`src/rtl/writeback_unit.sv`:
```
// writeback_unit: single-entry MEM->WB pipeline register with load alignment/extension,
// sticky misaligned-load detection and a retire counter. Define WB_FWD_EN to add the EX bypass port.
module writeback_unit #(
  parameter int DATA_W = 32,
  parameter int CNT_W  = 32,
  parameter int OFS_W  = $clog2(DATA_W / 8)
) (
  input  logic              clk,
  input  logic              rst,
  input  logic              in_valid,
  output logic              in_ready,
  input  logic              in_flush,
  input  logic              in_reg_write,
  input  logic              in_mem_to_reg,
  input  logic [1:0]        in_size,
  input  logic              in_signed,
  input  logic [OFS_W-1:0]  in_ofs,
  input  logic [4:0]        in_rd,
  input  logic [DATA_W-1:0] in_mem_data,
  input  logic [DATA_W-1:0] in_alu_result,
  input  logic              out_ready,
  output logic              out_valid,
  output logic              out_wr,
  output logic [4:0]        out_rd,
  output logic [DATA_W-1:0] out_wd,
  output logic              out_misalign,
  output logic [CNT_W-1:0]  out_retired
`ifdef WB_FWD_EN
  ,
  output logic              fwd_valid,
  output logic [4:0]        fwd_rd,
  output logic [DATA_W-1:0] fwd_data
`endif
);

  logic              accept;
  logic              retire;
  logic              entryValid;
  logic              entryWrite;
  logic              entryMisalign;
  logic [4:0]        entryRd;
  logic [DATA_W-1:0] entryData;
  logic              stickyMisalign;
  logic [CNT_W-1:0]  retireCnt;

  logic [1:0]        effSize;
  logic [2:0]        ofsMask;
  logic              loadMisalign;
  logic [DATA_W-1:0] shifted;
  logic [DATA_W-1:0] keepMask;
  logic              signBit;
  logic [DATA_W-1:0] loadData;
  logic [DATA_W-1:0] nextData;
  logic              nextMisalign;

  // Held low through reset so the MEM stage never hands over an entry we would lose.
  assign in_ready = rst && (!entryValid || out_ready) && !in_flush;
  assign accept   = in_valid && in_ready;
  assign retire   = entryValid && out_ready && !in_flush;

  // A 32-bit datapath has no doubleword; size 11 degrades to a word access.
  assign effSize = (DATA_W == 32 && in_size == 2'b11) ? 2'b10 : in_size;

  always_comb begin
    ofsMask = 3'b000;
    case (effSize)
      2'b00:   ofsMask = 3'b000;
      2'b01:   ofsMask = 3'b001;
      2'b10:   ofsMask = 3'b011;
      default: ofsMask = 3'b111;
    endcase
  end

  assign loadMisalign = |(3'(in_ofs) & ofsMask);

  assign shifted = in_mem_data >> {in_ofs, 3'b000};

  // Full-width access leaves keepMask all ones, so extension cannot touch the data.
  always_comb begin
    keepMask = '1;
    signBit  = 1'b0;
    case (effSize)
      2'b00: begin
        keepMask = DATA_W'(64'h0000_0000_0000_00FF);
        signBit  = shifted[7];
      end
      2'b01: begin
        keepMask = DATA_W'(64'h0000_0000_0000_FFFF);
        signBit  = shifted[15];
      end
      2'b10: begin
        keepMask = DATA_W'(64'h0000_0000_FFFF_FFFF);
        signBit  = shifted[31];
      end
      default: begin
        keepMask = '1;
        signBit  = 1'b0;
      end
    endcase
  end

  assign loadData     = (shifted & keepMask) | ((in_signed && signBit) ? ~keepMask : '0);
  assign nextData     = in_mem_to_reg ? loadData : in_alu_result;
  assign nextMisalign = in_mem_to_reg && loadMisalign;

  always_ff @(posedge clk or negedge rst) begin
    if (!rst) begin
      entryValid     <= 1'b0;
      entryWrite     <= 1'b0;
      entryMisalign  <= 1'b0;
      entryRd        <= '0;
      entryData      <= '0;
      stickyMisalign <= 1'b0;
      retireCnt      <= '0;
    end else begin
      if (in_flush) begin
        entryValid <= 1'b0;
      end else if (accept) begin
        entryValid <= 1'b1;
      end else if (retire) begin
        entryValid <= 1'b0;
      end

      if (accept) begin
        entryRd       <= in_rd;
        entryData     <= nextData;
        entryWrite    <= in_reg_write;
        entryMisalign <= nextMisalign;
      end

      if (accept && nextMisalign) begin
        stickyMisalign <= 1'b1;
      end

      if (retire) begin
        retireCnt <= retireCnt + CNT_W'(1);
      end
    end
  end

  assign out_valid    = entryValid;
  assign out_wr       = entryValid && entryWrite && (entryRd != 5'd0) && !entryMisalign;
  assign out_rd       = entryRd;
  assign out_wd       = entryData;
  assign out_misalign = stickyMisalign;
  assign out_retired  = retireCnt;

`ifdef WB_FWD_EN
  assign fwd_valid = out_wr;
  assign fwd_rd    = out_rd;
  assign fwd_data  = out_wd;
`endif

endmodule
```
`config.mk`:
```
export PLATFORM = ihp-sg13g2
export DESIGN_NAME = writeback_unit
export DESIGN_NICKNAME = d
export VERILOG_FILES = /design/src/rtl/writeback_unit.sv
export SDC_FILE = /design/constraint.sdc
export NUM_CORES = 1
export LEC_CHECK = 0
export BUFFER_PORTS_ARGS = -buffer_cell sg13g2_buf_1
export CORE_MARGIN = 22
export CORE_UTILIZATION = 55
export CTS_CLUSTER_SIZE = 6
export DETAILED_ROUTE_END_ITERATION = 10
export GPL_ROUTABILITY_DRIVEN = 0
export PLACE_DENSITY = 0.85
export SLEW_MARGIN = 20
export SYNTH_ARGS = -nofsm -noshare
export SYNTH_HDL_FRONTEND = slang
export SYNTH_SLANG_ARGS = --single-unit
```
`constraint.sdc`:
```
create_clock -name clk -period 2.39 [get_ports clk]
set_input_delay 0 -clock clk [delete_from_list [all_inputs] [get_ports clk]]
set_output_delay 0 -clock clk [all_outputs]
set_load 0.05 [all_outputs]
```
# Word level (Yosys, flattened, before mapping)
# Cells that the tools add are included.
# totals
register_bits,73
output_inout_bits,73
word_cells,44
# op_classes
add_sub_neg,1
eq_ne,3
shift,1
n_mux,9
n_bitwise,4
n_reduce_logical,19
# op_table
op,n
$mux W32,2
$pmux W32 S2,1
$add A32 B1 Y32 const B,1
$and A32 B32 Y32,1
$not A32 Y32,1
$or A32 B32 Y32,1
$shr A32 B5 Y32,1
$logic_and A1 B1 Y1,11
$pmux W3 S3,1
$reduce_bool A5 Y1,1
$eq A2 B2 Y1 const B,2
$and A2 B3 Y3,1
$logic_not A1 Y1,3
$mux W1,3
$pmux W1 S3,1
$reduce_bool A3 Y1,1
$reduce_or A3 Y1,1
$eq A2 B1 Y1 const B,1
$logic_not A2 Y1,1
$mux W2,1
$logic_or A1 B1 Y1,1

# Longest topological paths before layout
# Gate-level depths: netlist of the first run.
# depth
depth_word,8
depth_mapped,7

# Worst setup path after synthesis of the first run
# No wires, ideal clock.
# synth_timing
kind,reg2reg
startpoint,register entryValid (netlist: out_valid)
endpoint,register retireCnt[31] (netlist: out_retired[31])
setup_ns,0.129
t_arrival_ns,1.192
required_time_ns,2.261
slack_ns,1.069
stages_incl_launch_ff,7
period_less_slack_ns,1.321
cell_sequence,dfrbpq_1 > nand3b_1 > buf_4 > nor3_2 > and4_1 > nand4_1 > xnor2_1
# synth_via
elab_chain_len,2
# synth_lines
element,line,rtl
start: declaration,38,logic entryValid;
start signal: assignment,108,entryValid <= 1'b0;
start signal: assignment,117,entryValid <= 1'b0;
start signal: assignment,119,entryValid <= 1'b1;
$logic_and A1 B1 Y1 (2 in a row),59,assign retire = entryValid && out_ready && !in_flush;
end signal: assignment,136,retireCnt <= retireCnt + CNT_W'(1);
end: declaration,44,logic [CNT_W-1:0] retireCnt;
# No other way between the ends.
# A chain may end at the register's enable or synchronous reset.

# Final worst setup path of the first run
# layout_timing
startpoint,register entryValid (netlist: out_valid)
endpoint,register entryData[21] (netlist: out_wd[21])
# layout_via
elab_chain_len,5
# layout_lines
element,line,rtl
$logic_not A1 Y1,57,assign in_ready = rst && (!entryValid || out_ready) && !in_flush;
$logic_or A1 B1 Y1,57,
$logic_and A1 B1 Y1 (2 in a row),57,
$logic_and A1 B1 Y1,58,assign accept = in_valid && in_ready;
end signal: assignment,126,entryData <= nextData;
end: declaration,42,logic [DATA_W-1:0] entryData;
# No other way between the ends.

==> results of run 1 <==
-- cell usage in the layout, fill, tap and decap left out, types with 22 or more instances in the layout --
cell type	n
buf_1	191
dfrbpq_1	73
nand2_1	62
dlygate4sd3_1	60
o21ai_1	36
a22oi_1	31
mux2_1	23
a21oi_1	22
-- worst max-delay path by stage --
stage                          from         endpoint  slack, ns  cells past startpoint
after floorplan           out_valid  out_retired[31]       1.07                      6
after global placement    in_ofs[1]        out_wd[4]       1.11                      9
after detailed placement  out_valid  out_retired[16]        1.0                      5
after CTS                       rst       out_wd[11]       0.74                      8
after global routing            rst       out_wd[12]       0.58                      8
final                     out_valid       out_wd[21]       0.70                      8
-- cells by family after synthesis --
| group | after synthesis | share of synthesized area [%] |
|---|---|---|
| AND/OR/NAND/NOR | 153 | 18.56 |
| flip-flops | 73 | 51.02 |
| XOR/XNOR | 33 | 6.833 |
| multiplexers | 24 | 6.497 |
| AO/OA/AOI/OAI | 92 | 12.87 |
| buffers and inverters | 37 | 4.219 |
-- metrics by stage --
| stage | total power [mW] | hold slack (ns) | setup WS [ns] |
|---|---|---|---|
| finish | 3.451 | 0.02386 | 0.7022 |
| global route | 3.559 | 0.01916 | 0.5782 |
| CTS | 3.450 | 0.003882 | 0.7439 |
| detailed placement | 2.499 | 0.1772 | 0.9964 |
| global placement | 2.482 | 0.1757 | 1.112 |
| floorplan | 2.297 | 0.08167 | 1.069 |
-- power groups by stage --
stage,Clock (mW),Sequential [mW],Combinational (mW)
after floorplan,0,2.13,0.165
after global placement,0,1.90,0.585
after detailed placement,0,1.90,0.597
after CTS,0.868,1.89,0.694
after global routing,0.912,1.90,0.746
final,0.856,1.89,0.704
-- Yosys cell counts --
cell type	count	area share, %
a21oi_2	1	0.21
xnor2_1	19	3.9
nor3_2	1	0.23
and2_1	5	0.65
and4_1	4	0.83
or3_1	1	0.18
a21o_1	2	0.36
nand2b_1	4	0.52
nor2b_1	19	2.5
buf_2	5	0.65
a21oi_1	22	2.8
buf_4	5	1.0
buf_1	17	1.8
or2_1	9	1.2
nor2_2	1	0.16
nor3_1	7	0.91
mux2_1	23	6.0
nand3b_1	1	0.18
nand2_1	62	6.4
and3_1	2	0.36
inv_1	10	0.78
nand3_1	10	1.3
nor4_1	2	0.31
nor2_1	19	2.0
nand4_1	6	0.93
mux4_1	1	0.54
dfrbpq_1	73	51
a22oi_1	31	4.8
o21ai_1	36	4.7
xor2_1	14	2.9
-- worst reg2reg max path, stage by stage, from the launching register on --
cell	delay, ns
dfrbpq_1	0.21
nand2b_1	0.10
and2_1	0.10
nand2_1	0.15
buf_1	0.20
buf_1	0.19
nand2_1	0.11
a22oi_1	0.11
dlygate4sd3_1	0.40
-- area by class of cell --
| cell class | count | area [sq um] |
|---|---|---|
| clock buffers | 17 | 391.9 |
| clock inverters | 7 | 38.10 |
| fillers | 490 | 2800 |
| inverters | 10 | 54.43 |
| multi-input cells | 302 | 3139 |
| flip-flops and latches | 73 | 3576 |
| repair buffers | 251 | 2366 |
-- layer usage --
metal | vias to the layer above | global-route usage (%) | part of all wire [%]
Metal3 | 196 | 16.35 | 43
Metal1 | 1970 | - | -
Metal4 | 0 | 0.9134 | 6.6
Metal2 | 1965 | 28.26 | 50
Metal5 | - | 0 | 0
-- sequential cells by signal, summed over array words and instances, names as in the netlist --
register,flops
entryWrite,1
out_misalign,1
out_valid,1
out_rd,5
entryMisalign,1
out_wd,32
out_retired,32
==> flow_summary_export.csv, run 1 <==
group,metric,value,unit
cts,cts_setup_buffers,0,
worst_setup_path,r2r_start,"out_valid",
synth,syn_area,7011,sq um
placement,dpl_cell_area,8156,sq um
synth,seq_area_frac_synth,51.02,%
worst_setup_path,worstPathRequired,2.60,ns
placement,placedCellCount,576,
synth,synth_area_per_cell,17.02,sq um
global_routing,overflow,0,
synth,ys_warn_count,1,
cts,cts_inserted_buffers,17,
worst_setup_path,start_kind,"flip-flop",
die,taps,0,
timing,setup_tns,0,ns
die,io_pins,154,
cts,cts_root_buf,"buf_4",
finish,antenna_cells,0,
finish,fin_nets,736,
worst_setup_path,cp_top_family,"buffers and inverters",
pwr,power.density,360.7,nW/um^2
pwr,ir_worst_vdd,4.898,mV
worst_setup_path,critPathSlowestCell,"dlygate4sd3_1",
worst_setup_path,crit_arrival,1.90,ns
worst_setup_path,r2r_end,"out_wd[21]",
finish,final_cells,660,
pwr,pwr-share-seq,54.8,%
finish,design_area,9566,sq um
cts,clk_pin_slew,0.03,ns
cts,cts_buffer_depth,2,
hold_path,hold_depth,4,
routing,postRouteAntennaNets,0,
die,die_y,156.9,um
pwr,power_switching,0.8576,mW
timing,slew_violations,0,
routing,wirelength,19650,um
die,die_width,156.9,um
finish,final_util,77.36,%
hold_path,hp-class,"primary input to flip-flop",
outcome,run_status,"complete, but fails checks",
timing,skew,0.003220,ns
pwr,p_leak,252.2,nW
worst_setup_path,reg2reg_slack,0.70,ns
finish,drive_above_1_share,3.030,%
routing,num_vias,4131,
die,die_area,24620,sq um
timing,max_freq,592.5,MHz
timing,drv_fanout,1,
worst_setup_path,cp_cell_sequence,"nand2b_1, and2_1, nand2_1, buf_1, buf_1, nand2_1, a22oi_1, dlygate4sd3_1",
cts,clk_latency,0.33,ns
worst_setup_path,cp_max_fo,8,
timing,worst-slew-pin-transition,0.3601,ns
finish,syn_to_final_growth,36.44,%
timing,relSlewSlack,85.64,%
cts,clock_sinks,73,
placement,port-buffer-count,153,
die,coreArea,12370,sq um
synth,synth_cell_type_count,30,
synth,syn_inst,412,
worst_setup_path,critPathCaptureType,"flip-flop",
pwr,combPwrFrac,20.4,%
hold_path,whs_endpoint,"out_wd[9]",
die,num_rows,29,
worst_setup_path,r2r_cells,8,
routing,routedLengthmetal2,9889,um
timing,layout_min_cycle_time,1.688,ns
placement,place_hpwl,14860,um
global_routing,grt_start_max_net_pins,17,
routing,vias_per_cell,6.259,
timing,finalHoldViolCount,0,
routing,wl_metal4,1297,um
cts,cts_htree_levels,4,
synth,synthesis.nets,493,
global_routing,grt_pass1_vias,4158,
timing,fin_crit_sh,70.62,%
worst_setup_path,crit_type,"flip-flop to flip-flop",
timing,setup_viol,0,
routing,wl_per_cell,29.77,um
pwr,swShare,24.85,%
cts,ctsHoldBuffers,59,
global_routing,grt_pass1_wl,29460,um
timing,rsz0062_at_grt,"false",
global_routing,grt_util_all_layers,10.98,%
worst_setup_path,slowest_delay,0.40,ns
pwr,p_clk_share,24.8,%
outcome,violations,"max-fanout violations",
pwr,internal_power,2.593,mW
job,maxCapViolations,0,
hold_path,worstHoldStart,"in_mem_data[17]",
cts,cts_resized,0,
routing,drc,0,
routing,drt_iter0_markers,269,
die,start_util,56.70,%
synth,synth_seq_cells,73,
worst_setup_path,worst-path-buf-inv,3,
global_routing,grt_antenna_before_repair,0,
cts,cts_tree,"done",
routing,wl_metal3,8462,um
routing,dr.pass1.iters,4,
(Power assumes the default switching activity.)
==> inputs of run 2 (changes only) <==
--- a/config.mk
+++ b/config.mk
@@ -5,13 +5,14 @@
 export SDC_FILE = /design/constraint.sdc
 export NUM_CORES = 1
 export LEC_CHECK = 0
+export ABC_AREA = 1
 export BUFFER_PORTS_ARGS = -buffer_cell sg13g2_buf_1
 export CORE_MARGIN = 22
-export CORE_UTILIZATION = 55
+export CORE_UTILIZATION = 46
 export CTS_CLUSTER_SIZE = 6
 export DETAILED_ROUTE_END_ITERATION = 10
 export GPL_ROUTABILITY_DRIVEN = 0
-export PLACE_DENSITY = 0.85
+export PLACE_DENSITY = 0.75
 export SLEW_MARGIN = 20
 export SYNTH_ARGS = -nofsm -noshare
 export SYNTH_HDL_FRONTEND = slang
==> constraint.sdc (replaced) <==
create_clock -name clk -period 1.4 [get_ports clk]
set_input_delay 0 -clock clk [delete_from_list [all_inputs] [get_ports clk]]
set_output_delay 0 -clock clk [all_outputs]
set_load 0.05 [all_outputs]
==> run 2 against run 1 <==
  * The flow finishes with violations (max-fanout violations, negative setup slack)
  * Clock power increased by 82%
  * Design area increased by 5.3%
  * Maximum frequency decreased by 6.8%
  * Combinational power increased by 72%
  * Worst hold slack got worse by 0.0085 ns
  * Wire length increased by 1.9%
  * Highest routed layer unchanged
==> flow_summary_export.csv, run 2 <==
group,metric,value,unit
pwr,ir_worst_vdd,10.65,mV
worst_setup_path,worstPathRequired,1.61,ns
global_routing,metal2_usage,25.00,%
hold_path,worstHoldStart,"in_valid",
synth,ys_warn_count,1,
worst_setup_path,startpoint,"out_valid",
placement,place_hpwl,15210,um
timing,layout_min_cycle_time,1.812,ns
die,die_width,167.8,um
routing,postRouteAntennaNets,0,
synth,synth_seq_cells,73,
finish,fillCellCount,742,
die,taps,0,
cts,cts_root_buf,"buf_4",
global_routing,grt.metal4_usage,0.9793,%
synth,synthesis.nets,556,
global_routing,grt_pass1_wl,30330,um
worst_setup_path,r2r_start,"out_valid",
synth,seq_area_frac_synth,50.75,%
routing,dr.pass1.iters,4,
global_routing,grt_antenna_before_repair,0,
worst_setup_path,worst-path-buf-inv,4,
worst_setup_path,crit_arrival,2.03,ns
global_routing,overflow,0,
finish,design_area,10070,sq um
placement,port-buffer-count,153,
routing,drt_iter0_markers,307,
pwr,p_leak,370.0,nW
worst_setup_path,cp_top_family,"simple AND/OR/NAND/NOR gates",
timing,relSlewSlack,90.10,%
timing,setup_ws,-0.4116,ns
timing,setup_viol,12,
worst_setup_path,start_kind,"flip-flop",
job,maxCapViolations,0,
cts,cts_inserted_buffers,17,
timing,rsz0062_at_grt,"true",
timing,skew,0.006713,ns
routing,vias_per_cell,5.651,
global_routing,grt_start_max_net_pins,17,
worst_setup_path,cp_cell_sequence,"nand3_1, nor2_2, nand4_1, nor3_2, buf_1, nand4_1, buf_2, nor3_2, nand4_1, buf_2, nor3_2, buf_2, a21oi_2, a21oi_2",
timing,finalHoldViolCount,0,
die,io_pins,154,
pwr,power.density,597.6,nW/um^2
timing,drv_fanout,1,
finish,mostFrequentLayoutCell,"buf_1",
routing,num_vias,4442,
synth,synth_area_leaders,"dfrbpq_1 51%, o21ai_1 11%, a21oi_1 8.8%, nand2_1 6.0%, inv_1 4.6%",
worst_setup_path,slowest_delay,0.19,ns
synth,synth_cell_type_count,22,
die,die_area,28150,sq um
die,num_rows,32,
synth,synth_top_area_cell,"dfrbpq_1",
cts,clk_latency,0.34,ns
worst_setup_path,crit_type,"flip-flop to flip-flop",
placement,dpl_cell_area,8629,sq um
routing,drc,0,
die,start_util,47.23,%
finish,fin_nets,854,
finish,antenna_cells,0,
cts,cts_buffer_depth,2,
timing,fin_crit_sh,129.4,%
cts,cts_htree_levels,4,
global_routing,grt-busiest-layer,"Metal2",
synth,synth_area_per_cell,14.84,sq um
routing,wirelength,20030,um
cts,clk_pin_slew,0.04,ns
routing,wl_per_cell,25.48,um
synth,synth_most_common_cell,"o21ai_1",
worst_setup_path,critPathCaptureType,"flip-flop",
worst_setup_path,cp_max_fo,5,
synth,ys.flop_type,"dfrbpq_1",
cts,clock_sinks,73,
timing,slew_violations,0,
outcome,run_status,"complete, but fails checks",
timing,max_freq,552.0,MHz
synth,yosys-top-cells-count,"84 x o21ai_1, 73 x dfrbpq_1, 68 x a21oi_1",
synth,syn_inst,475,
die,coreArea,14920,sq um
timing,worst-slew-pin-transition,0.2482,ns
finish,final_cell_mix,"252 x buf_1, 84 x o21ai_1, 70 x dfrbpq_1, 65 x a21oi_1, 64 x inv_1",
global_routing,grt_util_all_layers,9.624,%
placement,place_ws,-0.2701,ns
finish,drive_above_1_share,6.870,%
hold_path,hp-class,"primary input to flip-flop",
outcome,violations,"max-fanout violations, negative setup slack",
synth,synth_top_area_share,50.75,%
die,die_y,167.8,um
synth,syn_area,7047,sq um
global_routing,metal3_usage,13.95,%
global_routing,grt_pass1_vias,4412,
worst_setup_path,critPathSlowestCell,"dfrbpq_2",
cts,cts_tree,"done",
finish,syn_to_final_growth,42.94,%
run 2: cell types whose count changed after synthesis, moves of 5 or more:
cell and change:
inv_1 +49, o21ai_1 +48, a21oi_1 +46, a22oi_1 -29, mux2_1 -17, nor2b_1 -14
nand3_1 +12, or2_1 -9, buf_1 +8, xnor2_1 -8, buf_2 -5, buf_4 -5
run 2: path summary, 6_finish.rpt:
check                                  end  slack [ns]  cells after the start
max in group asynchronous  out_retired[10]        0.62                      4
min reg2reg                out_retired[31]        0.28                      1
min                             out_wd[19]        0.02                      4
min in group asynchronous       out_wd[11]        0.15                      2
max                        out_retired[27]       -0.41                     14
max reg2reg                out_retired[27]       -0.41                     14
run 2: worst register-to-register path: stages, from the launching register on:
cell and delay, ns:
dfrbpq_2 0.19, nand3_1 0.11, nor2_2 0.09, nand4_1 0.15
nor3_2 0.10, buf_1 0.09, nand4_1 0.10, buf_2 0.12
nor3_2 0.08, nand4_1 0.10, buf_2 0.11, nor3_2 0.19
buf_2 0.14, a21oi_2 0.06, a21oi_2 0.06
run 2: report_power, final:
| part | internal [mW] | switching (mW) |
|---|---|---|
| logic | 0.362 | 0.845 |
| registers | 3.17 | 0.0862 |
| clock network | 0.940 | 0.616 |
| total | 4.47 | 1.55 |
run 2: layout make-up:
cell class / instances / area (sq um) / share of cell area, %
inverter: 60 / 335.7 / 3.332
clock inverter: 7 / 38.10 / 0.3782
multi-input combinational: 317 / 3008 / 29.86
sequential: 73 / 3582 / 35.55
timing repair buffer: 304 / 2660 / 26.41
clock buffer: 25 / 450.0 / 4.467
run 2: per-layer routing:
layer | vias to the layer above | wire length (um)
Metal4 | 0 | 1264
Metal3 | 189 | 8307
Metal1 | 2252 | -
Metal2 | 2001 | 10460
Metal5 | - | 0
run 2: cell families after synthesis:
kind of cell              Yosys count  share of synthesized area [%]
AOI/OAI and AO/OA                 156                          20.24
xor gates and xnor gates           21                          4.325
buffers and inverters              85                          7.286
DFF                                73                          50.75
muxes                               6                          1.545
and+or+nand+nor                   134                          15.86
run 2: per-stage QoR:
stage                     hold WS (ns)  std cells  total power, mW  setup TNS (ns)  util (%)
after floorplan                0.07447        475            4.014          -4.394         -
after global placement          0.1930        689            4.387         -0.8101     57.83
after detailed placement        0.1918        689            4.409          -1.376     57.83
after CTS                     0.005108        779            6.026          -1.708     66.62
after global routing           0.01896        786            6.223          -5.424     67.51
final                          0.01537        786            6.020          -2.833     67.51
run 2: timing repair:
item	4_1_cts	5_1_grt
endpoints found under the hold margin	39	0
setup buffers	15	11
pin swaps	3	3
hold buffers	44	0
resized for setup	2	20
endpoints found under the setup margin	9	38
==> inputs of run 3 (changes only) <==
--- a/config.mk
+++ b/config.mk
@@ -12,7 +12,7 @@
 export CTS_CLUSTER_SIZE = 6
 export DETAILED_ROUTE_END_ITERATION = 10
 export GPL_ROUTABILITY_DRIVEN = 0
-export PLACE_DENSITY = 0.75
+export PLACE_DENSITY = 0.78
 export SLEW_MARGIN = 20
 export SYNTH_ARGS = -nofsm -noshare
 export SYNTH_HDL_FRONTEND = slang
==> run 3 against run 2 <==
  * The run still ends with max-fanout violations, negative setup slack unresolved
  * Clock skew is 0.0016 ns higher
  * Utilization fell by 0.24 points
  * Power rose by 0.55%
  * Design area down 0.36%
  * Count of clock-buffer cells in the layout is the same
  * Critical path depth is 4 lower
  * Via count down 0.61%
  * Clock power barely moved
  * Maximum frequency increased by 2.9%
  * Combinational power barely moved
  * Worst hold slack got worse by 0.0058 ns
  * Critical path type unchanged
==> flow_summary_export.csv, run 3 (synthesis gave the netlist of run 2 again) <==
group,metric,value,unit
timing,drv_fanout,1,
finish,fillCellCount,743,
routing,dr.pass1.iters,4,
global_routing,overflow,0,
placement,place_hpwl,15410,um
cts,clk_latency,0.33,ns
outcome,run_status,"complete, but fails checks",
cts,clk_pin_slew,0.03,ns
placement,port-buffer-count,153,
timing,rsz0062_at_grt,"true",
placement,place_ws,-0.2164,ns
worst_setup_path,critPathCaptureType,"flip-flop",
die,die_y,167.8,um
global_routing,grt_start_max_net_pins,17,
hold_path,hp-class,"primary input to flip-flop",
die,coreArea,14920,sq um
routing,vias_per_cell,5.660,
finish,fin_nets,848,
timing,slew_violations,0,
routing,drc,0,
worst_setup_path,start_kind,"flip-flop",
pwr,p_leak,371.4,nW
timing,skew,0.008329,ns
job,maxCapViolations,0,
finish,drive_above_1_share,6.154,%
routing,num_vias,4415,
global_routing,grt_pass1_wl,31330,um
cts,cts_tree,"done",
cts,cts_buffer_depth,2,
die,num_rows,32,
worst_setup_path,cp_max_fo,6,
finish,final_cell_mix,"255 x buf_1, 84 x o21ai_1, 69 x dfrbpq_1, 67 x a21oi_1, 64 x inv_1",
cts,clock_sinks,73,
outcome,violations,"max-fanout violations, negative setup slack",
routing,wl_per_cell,26.40,um
timing,finalHoldViolCount,0,
finish,antenna_cells,0,
timing,layout_min_cycle_time,1.761,ns
global_routing,grt_pass1_vias,4491,
timing,setup_viol,9,
die,die_area,28150,sq um
timing,relSlewSlack,89.62,%
timing,max_freq,567.9,MHz
pwr,ir_worst_vdd,16.60,mV
pwr,power.density,603.0,nW/um^2
timing,fin_crit_sh,125.8,%
timing,worst-slew-pin-transition,0.2602,ns
cts,cts_inserted_buffers,17,
cts,cts_htree_levels,4,
worst_setup_path,crit_type,"flip-flop to flip-flop",
timing,hold-worst-slack,0.009590,ns
global_routing,grt_util_all_layers,9.889,%
finish,syn_to_final_growth,42.43,%
finish,mostFrequentLayoutCell,"buf_1",
global_routing,grt_antenna_before_repair,0,
routing,drt_iter0_markers,301,
die,io_pins,154,
cts,cts_root_buf,"buf_4",
die,taps,0,
routing,wirelength,20590,um
timing,setup_ws,-0.3608,ns
worst_setup_path,worstPathRequired,1.61,ns
routing,postRouteAntennaNets,0,
timing,setup_tns,-2.096,ns
worst_setup_path,crit_arrival,1.97,ns
die,start_util,47.23,%
die,die_width,167.8,um
==> run 3: where the power goes <==
| part | internal [mW] | total, mW | switching [mW] |
|---|---|---|---|
| Clock | 0.940 | 1.56 | 0.622 |
| Sequential | 3.17 | 3.26 | 0.0919 |
| Combinational | 0.367 | 1.23 | 0.859 |
==> run 3: worst max-delay path, stage by stage, from the launching register on <==
cell and delay (ns):
dfrbpq_2 0.19, nand3_1 0.12, nor2_2 0.09, nand4_1 0.15, nor3_2 0.12, nand4_1 0.16
nor3_2 0.15, nand4_1 0.19, nor3_2 0.21, buf_1 0.14, xor2_1 0.11
==> run 3: what timing repair did <==
item                                    4_1_cts  5_1_grt
setup buffers                                28       13
pin swaps                                     4       14
resized for setup                             6       17
hold endpoints to repair                     39        0
endpoints found under the setup margin        7       25
hold buffers                                 45        0
==> run 3: worst paths after layout <==
kind,start,to,slack (ns),cells after the start
setup / recovery,out_retired[2],out_retired[26],-0.36,10
hold / removal,in_mem_to_reg,out_wd[6],0.01,3
setup reg to reg,out_retired[2],out_retired[26],-0.36,10
hold reg to reg,out_retired[31],out_retired[31],0.28,1
max in group asynchronous,rst,out_retired[9],0.75,4
min in group asynchronous,rst,out_wd[26],0.08,2
==> run 3: routing by layer <==
metal | part of all wire (%) | routed length, um | track usage (%) | vias to the layer above
Metal2 | 53 | 10890 | 25.83 | 2006
Metal1 | - | - | - | 2236
Metal5 | 0.11 | 23 | 0 | -
Metal3 | 41 | 8521 | 14.42 | 170
Metal4 | 5.6 | 1150 | 0.7545 | 3
==> run 3: through the flow <==
| step | std cells | instance area, sq um | total power, mW | util (%) |
|---|---|---|---|---|
| CTS | 789 | 10040 | 6.052 | 67.32 |
| floorplan | 475 | 7060 | 4.014 | - |
| global route | 780 | 10040 | 6.268 | 67.27 |
| detailed placement | 684 | 8598 | 4.411 | 57.62 |
| finish | 780 | 10040 | 6.053 | 67.27 |
| global placement | 684 | 8598 | 4.379 | 57.62 |
==> run 3: cell type report <==
| class | count | area, sq um | area share (%) |
|---|---|---|---|
| flip-flops and latches | 73 | 3583 | 35.70 |
| repair buffers | 298 | 2611 | 26.01 |
| clock inverters | 7 | 38.10 | 0.3796 |
| inverters | 60 | 335.7 | 3.344 |
| multi-input cells | 317 | 3019 | 30.08 |
| clock buffers | 25 | 450.0 | 4.483 |
